**src/rtl/neo_ctrl_pkg.sv**
```systemverilog
// Shared types and constants for the Neo instruction sequencer.
package neo_ctrl_pkg;

    localparam int INSTR_W = 32;

    typedef enum logic [2:0] {
        ST_IDLE      = 3'd0,
        ST_SETUP     = 3'd1,
        ST_REQ       = 3'd2,
        ST_RELEASE   = 3'd3,
        ST_WAIT_DONE = 3'd4,
        ST_ERR       = 3'd5
    } seq_state_t;

    localparam logic [1:0] ERR_NONE = 2'd0;
    localparam logic [1:0] ERR_REQ  = 2'd1;
    localparam logic [1:0] ERR_REL  = 2'd2;
    localparam logic [1:0] ERR_DONE = 2'd3;

endpackage

```
**src/rtl/neo_sync_bit.sv**
```systemverilog
// Multi-flop synchronizer for a single asynchronous chip-side bit.
module neo_sync_bit #(
    parameter int STAGES = 2
) (
    input  logic clk,
    input  logic rst,
    input  logic d_i,
    output logic q_o
);
    localparam int N = (STAGES < 2) ? 2 : STAGES;

    logic [N-1:0] sync_q;

    // Shift the asynchronous input through the flop chain.
    always_ff @(posedge clk) begin
        if (rst) begin
            sync_q <= '0;
        end else begin
            sync_q <= {sync_q[N-2:0], d_i};
        end
    end

    assign q_o = sync_q[N-1];

endmodule

```
**src/rtl/neo_instr_sequencer.sv**
```systemverilog
// Downloads instruction chunks to a Neo chip over a 4-phase req/ack
// handshake, then starts execution and waits for the chip to finish.
module neo_instr_sequencer
    import neo_ctrl_pkg::*;
#(
    parameter int SYNC_STAGES    = 2,
    parameter int TIMEOUT_CYCLES = 1024,
    parameter int CNT_W          = 16
) (
    input  logic               clk,
    input  logic               rst,
    input  logic               s_valid,
    input  logic [INSTR_W-1:0] s_data,
    input  logic               s_last,
    output logic               s_ready,
    output logic               instruction_req,
    output logic [INSTR_W-1:0] instruction_chunked,
    input  logic               instruction_ack,
    output logic               exe_end_signal,
    input  logic               chip_done_signal,
    output logic               busy,
    output logic               done_pulse,
    output logic               error,
    output logic [1:0]         err_state,
    input  logic               clear_err,
    output logic [CNT_W-1:0]   chunk_cnt
);
    localparam int TMO_W = (TIMEOUT_CYCLES > 2) ? $clog2(TIMEOUT_CYCLES) : 1;
    localparam logic [TMO_W-1:0] TMO_LAST = TMO_W'(TIMEOUT_CYCLES - 1);

    seq_state_t         state_q, state_d;
    logic               req_q, req_d;
    logic               exe_q, exe_d;
    logic [INSTR_W-1:0] data_q, data_d;
    logic               last_q, last_d;
    logic [CNT_W-1:0]   cnt_q, cnt_d;
    logic               err_q, err_d;
    logic [1:0]         err_st_q, err_st_d;
    logic               done_q, done_d;
    logic [TMO_W-1:0]   tmo_q, tmo_d;
    logic               s_ready_q, busy_q;
    logic               ack_s, done_s;
    logic               tmo_hit_s, in_wait_s;

    neo_sync_bit #(.STAGES(SYNC_STAGES)) u_sync_ack (
        .clk (clk),
        .rst (rst),
        .d_i (instruction_ack),
        .q_o (ack_s)
    );

    neo_sync_bit #(.STAGES(SYNC_STAGES)) u_sync_done (
        .clk (clk),
        .rst (rst),
        .d_i (chip_done_signal),
        .q_o (done_s)
    );

    // Next-state logic; a true exit condition always beats the timeout.
    always_comb begin
        state_d   = state_q;
        req_d     = req_q;
        exe_d     = exe_q;
        data_d    = data_q;
        last_d    = last_q;
        cnt_d     = cnt_q;
        err_d     = err_q;
        err_st_d  = err_st_q;
        done_d    = 1'b0;
        tmo_hit_s = (tmo_q == TMO_LAST);
        case (state_q)
            ST_IDLE: begin
                if (s_valid) begin
                    data_d  = s_data;
                    last_d  = s_last;
                    cnt_d   = cnt_q + CNT_W'(1);
                    state_d = ST_SETUP;
                end else begin
                    state_d = ST_IDLE;
                end
            end
            ST_SETUP: begin
                req_d   = 1'b1;
                state_d = ST_REQ;
            end
            ST_REQ: begin
                if (ack_s) begin
                    req_d   = 1'b0;
                    state_d = ST_RELEASE;
                end else if (tmo_hit_s) begin
                    req_d    = 1'b0;
                    exe_d    = 1'b0;
                    err_d    = 1'b1;
                    err_st_d = ERR_REQ;
                    state_d  = ST_ERR;
                end else begin
                    state_d = ST_REQ;
                end
            end
            ST_RELEASE: begin
                if (!ack_s) begin
                    if (last_q) begin
                        exe_d   = 1'b1;
                        state_d = ST_WAIT_DONE;
                    end else begin
                        state_d = ST_IDLE;
                    end
                end else if (tmo_hit_s) begin
                    req_d    = 1'b0;
                    exe_d    = 1'b0;
                    err_d    = 1'b1;
                    err_st_d = ERR_REL;
                    state_d  = ST_ERR;
                end else begin
                    state_d = ST_RELEASE;
                end
            end
            ST_WAIT_DONE: begin
                if (done_s) begin
                    exe_d   = 1'b0;
                    done_d  = 1'b1;
                    cnt_d   = '0;
                    state_d = ST_IDLE;
                end else if (tmo_hit_s) begin
                    req_d    = 1'b0;
                    exe_d    = 1'b0;
                    err_d    = 1'b1;
                    err_st_d = ERR_DONE;
                    state_d  = ST_ERR;
                end else begin
                    state_d = ST_WAIT_DONE;
                end
            end
            ST_ERR: begin
                if (clear_err) begin
                    err_d    = 1'b0;
                    err_st_d = ERR_NONE;
                    cnt_d    = '0;
                    state_d  = ST_IDLE;
                end else begin
                    state_d = ST_ERR;
                end
            end
            default: begin
                req_d   = 1'b0;
                exe_d   = 1'b0;
                state_d = ST_IDLE;
            end
        endcase

        // Timeout counter restarts on every entry into a wait state.
        in_wait_s = (state_d == ST_REQ) || (state_d == ST_RELEASE) ||
                    (state_d == ST_WAIT_DONE);
        if (in_wait_s && (state_d == state_q)) begin
            tmo_d = tmo_q + TMO_W'(1);
        end else begin
            tmo_d = '0;
        end
    end

    // State and output registers; reset abandons any program in flight.
    always_ff @(posedge clk) begin
        if (rst) begin
            state_q   <= ST_IDLE;
            req_q     <= 1'b0;
            exe_q     <= 1'b0;
            data_q    <= '0;
            last_q    <= 1'b0;
            cnt_q     <= '0;
            err_q     <= 1'b0;
            err_st_q  <= ERR_NONE;
            done_q    <= 1'b0;
            tmo_q     <= '0;
            s_ready_q <= 1'b1;
            busy_q    <= 1'b0;
        end else begin
            state_q   <= state_d;
            req_q     <= req_d;
            exe_q     <= exe_d;
            data_q    <= data_d;
            last_q    <= last_d;
            cnt_q     <= cnt_d;
            err_q     <= err_d;
            err_st_q  <= err_st_d;
            done_q    <= done_d;
            tmo_q     <= tmo_d;
            s_ready_q <= (state_d == ST_IDLE);
            busy_q    <= (state_d != ST_IDLE);
        end
    end

    assign s_ready             = s_ready_q;
    assign instruction_req     = req_q;
    assign instruction_chunked = data_q;
    assign exe_end_signal      = exe_q;
    assign busy                = busy_q;
    assign done_pulse          = done_q;
    assign error               = err_q;
    assign err_state           = err_st_q;
    assign chunk_cnt           = cnt_q;

endmodule

```
**config.mk**
```make
export PLATFORM = ihp-sg13g2
export DESIGN_NAME = neo_instr_sequencer
export DESIGN_NICKNAME = d
export VERILOG_FILES = /design/src/rtl/neo_ctrl_pkg.sv /design/src/rtl/neo_sync_bit.sv /design/src/rtl/neo_instr_sequencer.sv
export SDC_FILE = /design/constraint.sdc
export NUM_CORES = 1
export LEC_CHECK = 0
export BUFFER_PORTS_ARGS = -buffer_cell sg13g2_buf_2
export CAP_MARGIN = 30
export CORE_MARGIN = 22
export CORE_UTILIZATION = 50
export CTS_CLUSTER_DIAMETER = 120
export CTS_CLUSTER_SIZE = 6
export DETAILED_ROUTE_END_ITERATION = 10
export HOLD_SLACK_MARGIN = 0.1
export PLACE_DENSITY_LB_ADDON = 0.08
export SYNTH_ARGS = -nofsm -noshare
export SYNTH_HDL_FRONTEND = slang
export SYNTH_SLANG_ARGS = --single-unit
```
**constraint.sdc**
```tcl
create_clock -name clk -period 3 [get_ports clk]
set_input_delay 0.6 -clock clk [delete_from_list [all_inputs] [get_ports clk]]
set_output_delay 0.6 -clock clk [all_outputs]
set_load 0.01 [all_outputs]
```
==> run metrics, run 1 <==
peak supply drop 0.00519 V; Max Cap Violations 0; non-filler cells in the finished layout 581; Tot GR Track Use 7.18%; CTS tree done; worst r2r path cells 8; crit-path cells buf_1 > buf_1 > nor2_1 > nor2b_1 > buf_1 > buf_1 > nand2_1 > a21oi_1; failing checks max-fanout violations; R2R Setup Slk 1.25 ns; initial antenna violation count 0; per-cell routed wire length 22.5 microns; pin count of the biggest net entering global routing 17; TritonCTS buffer count 17; worst skew pair latency 0.33 ns; outcome complete, but fails checks; DRC Markers 0; grt total ovfl 0; flops & latches, synth 74; Core Footprint 13,000 sq um; synthesized area per cell 17.2 sq um; PortBufs 94; Synth top cells by count nand2_1 (84), dfrbpq_1 (74), a21oi_1 (38), nor2_1 (27); Ports 95; Die Height 159 microns; crit path from state_q[1]; Final setup violation count 0; Synth cell types 34; CP max stage cell nor2b_1; gpl congestion 0.530; r2r startpoint state_q[1]; Clock Tree Root buf_4; area leader, netlist dfrbpq_1; Ys Warns 1; PwrDens 266 nW/um^2; Post-CTS Hold Buffers 0; Iter 0 DRT Violations 163; sequential share of the synthesized area 54.6%; largest cells by area after synthesis dfrbpq_1 (55%), nand2_1 (9.2%), a21oi_1 (5.2%); Hold Crit Class flop to flop; Worst Path Max Fanout 8; CTS resizes 0; count leader, synth nand2_1; Slew @ Worst Pin 0.415 ns; Final Cell Area 8430 sq um; CTS Buffer Depth 2; Max Clock Freq 571 MHz; fin util 64.8%; P&R area growth vs syn 27.0%; clk_skew 0.00403 ns; Placed Cells 558; relative slew slack 83.4%; Tcrit/Tclk final 58.4%; dpl hpwl 10,300 microns; clk sinks 74; post-route ant nets 0; Post-Place Worst Slack 1.19 ns; vias in the first global route 3,151; Die W 159 microns; die area 25,400 sq um; Detailed Route WL 13,100 microns; CTS HTree Levels 4; critical path class flop to flop; number of post-CTS setup repair buffers 0; layout cell share with drive strength beyond 1 21.9%; Initial Utilization 51.0%; area of placed instances 8010 sq um; row cnt 30; Setup TNS 0 ns; crit path to instruction_chunked[30]; number of slew-limit violations in the final report 0; post-synth top area share 54.6%; via count 3,102; nets 616; final worst slack 1.25 ns; Detailed Routing Iterations Pass 1 4; final hold violations 0; CP endpoint kind flop; RSZ-0062 raised after global routing false; Pleak 329 nW; Synth Cell Area 6640 sq um; max-fanout violation count 1; Main synth FF type dfrbpq_1; CP arrival 1.95 ns; Tap Count 0; most used cell, CP buf_1; CP required 3.20 ns; first-pass GRT wire length 20,600 microns; RR Endpoint instruction_chunked[30]; min cycle time layout 1.75 ns; Syn Inst Count 386; diodes inserted 0; Clock transition at path regs 0.03 ns; vias per cell 5.34; CP startpoint kind flop; max incr delay on CP 0.40 ns
## worst max-delay path: cells and delay by family, from the launching register on
family                 cells  cell delay, ns
DFF                        1            0.19
AOI/OAI and AO/OA          1            0.08
and+or+nand+nor            3            0.64
buffers and inverters      4            0.72
## where the power goes
group          internal [mW]  total (mW)  switching, mW
Clock                  0.407       0.672          0.265
Combinational         0.0671       0.167         0.0999
Sequential              1.39        1.40         0.0151
## stage by stage
stage	power, mW	hold slack, ns
after floorplan	1.51	0.246
after global placement	1.58	0.249
after detailed placement	1.58	0.253
after CTS	2.26	0.264
after global routing	2.31	0.266
final	2.24	0.262
## final cells by class
cell class	count	area (sq um)
fill	659	4580
tie	74	537
clock buffer	17	392
sequential	74	3630
multi-input combinational	274	2710
inverter	13	72.6
clock inverter	6	32.7
timing repair buffer	123	1060
## logic make-up after synthesis
family                 synth area share (%)
AO/OA/AOI/OAI                          10.4
XOR/XNOR                               4.81
buffers and inverters                  4.45
flip-flops                             54.6
multiplexers                           2.46
other                                 0.109
AND/OR/NAND/NOR                        23.1
## state kept, by name, indices dropped and copies added, names as in the netlist
signal / flops
exe_end_signal: 1
instruction_req: 1
chunk_cnt: 16
tmo_q: 10
u_sync_ack.sync_q: 2
err_state: 2
state_q: 3
error: 1
instruction_chunked: 32
busy: 1
u_sync_done.sync_q: 2
s_ready: 1
last_q: 1
done_pulse: 1
## how the worst min path moves through the flow
stage | start | endpoint | slack, ns | cells after the start
2_1_floorplan | u_sync_ack.sync_q[0] | u_sync_ack.sync_q[1] | 0.25 | 1
3_3_place_gp | u_sync_done.sync_q[0] | u_sync_done.sync_q[1] | 0.25 | 1
3_5_place_dp | u_sync_ack.sync_q[0] | u_sync_ack.sync_q[1] | 0.25 | 1
4_1_cts | u_sync_done.sync_q[0] | u_sync_done.sync_q[1] | 0.26 | 1
5_1_grt | u_sync_done.sync_q[0] | u_sync_done.sync_q[1] | 0.27 | 1
6_report | u_sync_done.sync_q[0] | u_sync_done.sync_q[1] | 0.26 | 1
## cell usage in the layout, fill, tap and decap left out, drive strengths merged, types with 13 or more instances in the layout
cell,synthesis,final
buf,24,140
xnor2,16,16
nor2,27,27
inv,13,19
nand2,84,84
dfrbpq,74,74
a21oi,48,48
nor4,13,13
tiehi,1,74
## metal layers
layer	vias to the layer above	GRT usage (%)	wire (microns)
Metal1	1671	-	-
Metal2	1383	19.6	7470
Metal3	46	10.3	5440
Metal4	2	0	168
Metal5	-	0	1
Note: power is estimated with default switching activity, not from simulation.
==> inputs of run 2 (changes only) <==
- ABC_AREA: not set -> 1
- CORE_UTILIZATION: 50 -> 48
- clock period: 3 -> 1.46 ns (I/O delays scaled with it)
==> run 2 against run 1 <==
  * The flow still finishes with violations (max-fanout violations)
  * Core utilization grew 3.2 points
  * Combinational power grew to 2.6 times the previous value
  * Hold slack lost 0.13 ns
==> run metrics, run 2 <==
Ports 95 (unchanged); critical path class flop to flop; Iter 0 DRT Violations 205 (+26%); Final Cell Area 8410 sq um (-0.26%); post-synth top area share 59.1% (+4.5 points); Slew @ Worst Pin 0.257 ns (-0.158 ns); P&R area growth vs syn 37.2%; worst path bufs/invs 1 (-3); Tcrit/Tclk final 99.4% (+41 points); Synth top cells by count dfrbpq_1 (74), inv_1 (64), o21ai_1 (46), nor2_1 (41), a21oi_1 (40); GR Layer Usage Metal2 16.7% (-2.9 points); gpl congestion 0.541 (+2.0%); CP max stage cell nor3_2; most used cell, CP nand2_2; pin count of the biggest net entering global routing 17 (unchanged); TritonCTS buffer count 17 (unchanged); Synth Cell Area 6130 sq um (-7.7%); row cnt 29 (-3.3%); Hold Crit Depth 2 (+1); Ys Warns 1 (unchanged); Max Cap Violations 0 (unchanged); r2r startpoint tmo_q[0]; RR Endpoint busy; R2R Setup Slk 0.008 ns (-1.24 ns); area of placed instances 7680 sq um (-4.1%); max-fanout violation count 1 (unchanged); CP endpoint kind flop; failing checks max-fanout violations; nets 641 (+4.1%); Pleak 289 nW (-12%); worst hold start rst; CP startpoint kind flop; max incr delay on CP 0.21 ns (-0.19 ns); worst r2r path cells 9 (+1); Max Clock Freq 689 MHz (+21%); Hold Crit Class input port to flop; clk_skew 0.00360 ns (-0.000423 ns); area leader, netlist dfrbpq_1; CTS Buffer Depth 2 (unchanged); final hold violations 0 (unchanged); Worst Path Max Fanout 5 (-3); Setup TNS 0 ns (unchanged); Flop pwr share 61.6% (-0.9 points); first-pass GRT wire length 18,100 microns (-12%); per-cell routed wire length 20.2 microns (-10%); max FFs per register 32 (unchanged); number of slew-limit violations in the final report 0 (unchanged); Tot GR Track Use 6.62% (-0.56 points); non-filler cells in the finished layout 606 (+4.3%); PwrDens 563 nW/um^2 (+110%); via count 3,036 (-2.1%); Clock transition at path regs 0.03 ns (about the same); Detailed Routing Iterations Pass 1 4 (unchanged); Initial Utilization 49.6% (-1.5 points); Final setup violation count 0 (unchanged); Sw Ratio 17.6% (+0.63 points); Combinational Power Share 9.3% (+1.8 points); layout cell share with drive strength beyond 1 26.2% (+4.4 points); Core Footprint 12,400 sq um (-5.0%); clk sinks 74 (unchanged); diodes inserted 0 (unchanged); die area 24,700 sq um (-2.8%); CP arrival 1.67 ns (-0.28 ns); GRT Max-Usage Layer Metal2; Clock Tree Root buf_4; flops & latches, synth 74 (unchanged); Clk pwr share 29.0% (-1.0 points); post-route ant nets 0 (unchanged); largest cells by area after synthesis dfrbpq_1 (59%), o21ai_1 (6.8%), a21oi_1 (5.9%); sequential share of the synthesized area 59.1% (+4.5 points); CTS tree done; CP top delay family simple AND/OR/NAND/NOR gates; worst skew pair latency 0.33 ns (about the same); Detailed Route WL 12,300 microns (-6.2%); initial antenna violation count 0 (unchanged); CTS HTree Levels 4 (unchanged); PortBufs 94 (unchanged); peak supply drop 0.0102 V (+96%); crit-path cells nand2_2 > nor3_2 > nand4_1 > nor3_2 > nand2_2 > a21oi_2 > nand2_2 > o21ai_1 > inv_1; min cycle time layout 1.45 ns (-0.299 ns); commonest cells after routing, fill and taps aside buf_2 (97), tiehi (74), dfrbpq_1 (71), inv_1 (70), o21ai_1 (46); grt Metal4 use 0.0381% (+0.038 points); synthesized area per cell 16.0 sq um (-6.9%); CP required 1.67 ns (-1.53 ns); Min-Delay Endpoint exe_end_signal; vias in the first global route 3,104 (-1.5%); DRC Markers 0 (unchanged); Synth cell types 23 (-32%); RSZ-0062 raised after global routing true; Main synth FF type dfrbpq_1; internal power 3.90 mW (+110%); grt total ovfl 0 (unchanged); Psw 0.832 mW (+120%); Placed Cells 571 (+2.3%); Post-Place Worst Slack 0.00492 ns (-1.18 ns); dpl hpwl 9500 microns (-7.4%); outcome complete, but fails checks; commonest non-fill, non-tap cell in the layout buf_2; relative slew slack 89.7% (+6.3 points); count leader, synth dfrbpq_1; Syn Inst Count 383 (-0.78%); vias per cell 5.01 (-6.2%); final worst slack 0.00841 ns (-1.24 ns); Tap Count 0 (unchanged); Die Height 157 microns (-1.4%); Die W 157 microns (-1.4%); Metal3 Resource Use GR 10.5% (+0.24 points)
## run 2: metal layers
metal,wire (microns),up-vias
Metal5,0,-
Metal1,-,1662
Metal2,6840,1334
Metal3,5290,40
Metal4,130,0
## run 2: final cells by class
cell class,count,area (sq um)
Tie cell,74,537
Inverter,64,348
Sequential cell,74,3630
Multi-Input combinational cell,230,2200
Clock inverter,6,32.7
Timing Repair Buffer,141,1270
Clock buffer,17,392
Fill cell,639,3950
## run 2: worst max-delay path by stage
| stage | startpoint | end | slack (ns) | depth (start not counted) |
|---|---|---|---|---|
| after floorplan | tmo_q[0] | tmo_q[0] | 0.08 | 10 |
| after global placement | state_q[0] | chunk_cnt[11] | 0.02 | 14 |
| after detailed placement | state_q[0] | chunk_cnt[11] | 0.005 | 14 |
| after CTS | chunk_cnt[0] | chunk_cnt[15] | 0.02 | 10 |
| after global routing | tmo_q[0] | busy | -0.11 | 9 |
| final | tmo_q[0] | busy | 0.008 | 9 |
## run 2: power groups by stage
stage	Sequential (mW)	Combinational (mW)	Clock, mW
global placement	2.94	0.395	0
CTS	2.92	0.403	1.40
floorplan	2.96	0.187	0
detailed placement	2.94	0.401	0
finish	2.92	0.442	1.37
global route	2.92	0.495	1.49
## run 2: through the flow
| step | util, % | power, mW | hold WS [ns] |
|---|---|---|---|
| finish | 68.0 | 4.73 | 0.133 |
| global route | 68.0 | 4.91 | 0.123 |
| CTS | 65.7 | 4.73 | 0.100 |
| detailed placement | 62.1 | 3.35 | 0.252 |
| global placement | 62.1 | 3.33 | 0.249 |
| floorplan | - | 3.15 | 0.246 |
## run 2: timing repair
item                                   in CTS  in global routing
gates resized for setup                     1                 37
setup buffers                               1                  9
pin swaps                                   0                 18
endpoints found under the hold margin       0                  2
hold buffers                                0                  2
setup endpoints to repair                   2                 30
## run 2: logic make-up (layout without fill, tap and decap cells)
group | after synthesis | after routing | synth area share [%]
AOI/OAI and AO/OA | 88 | 88 | 13.2
xor gates and xnor gates | 7 | 7 | 1.66
and+or+nand+nor | 135 | 135 | 18.6
other | 1 | 74 | 0.118
buffers and inverters | 78 | 228 | 7.34
DFF | 74 | 74 | 59.1
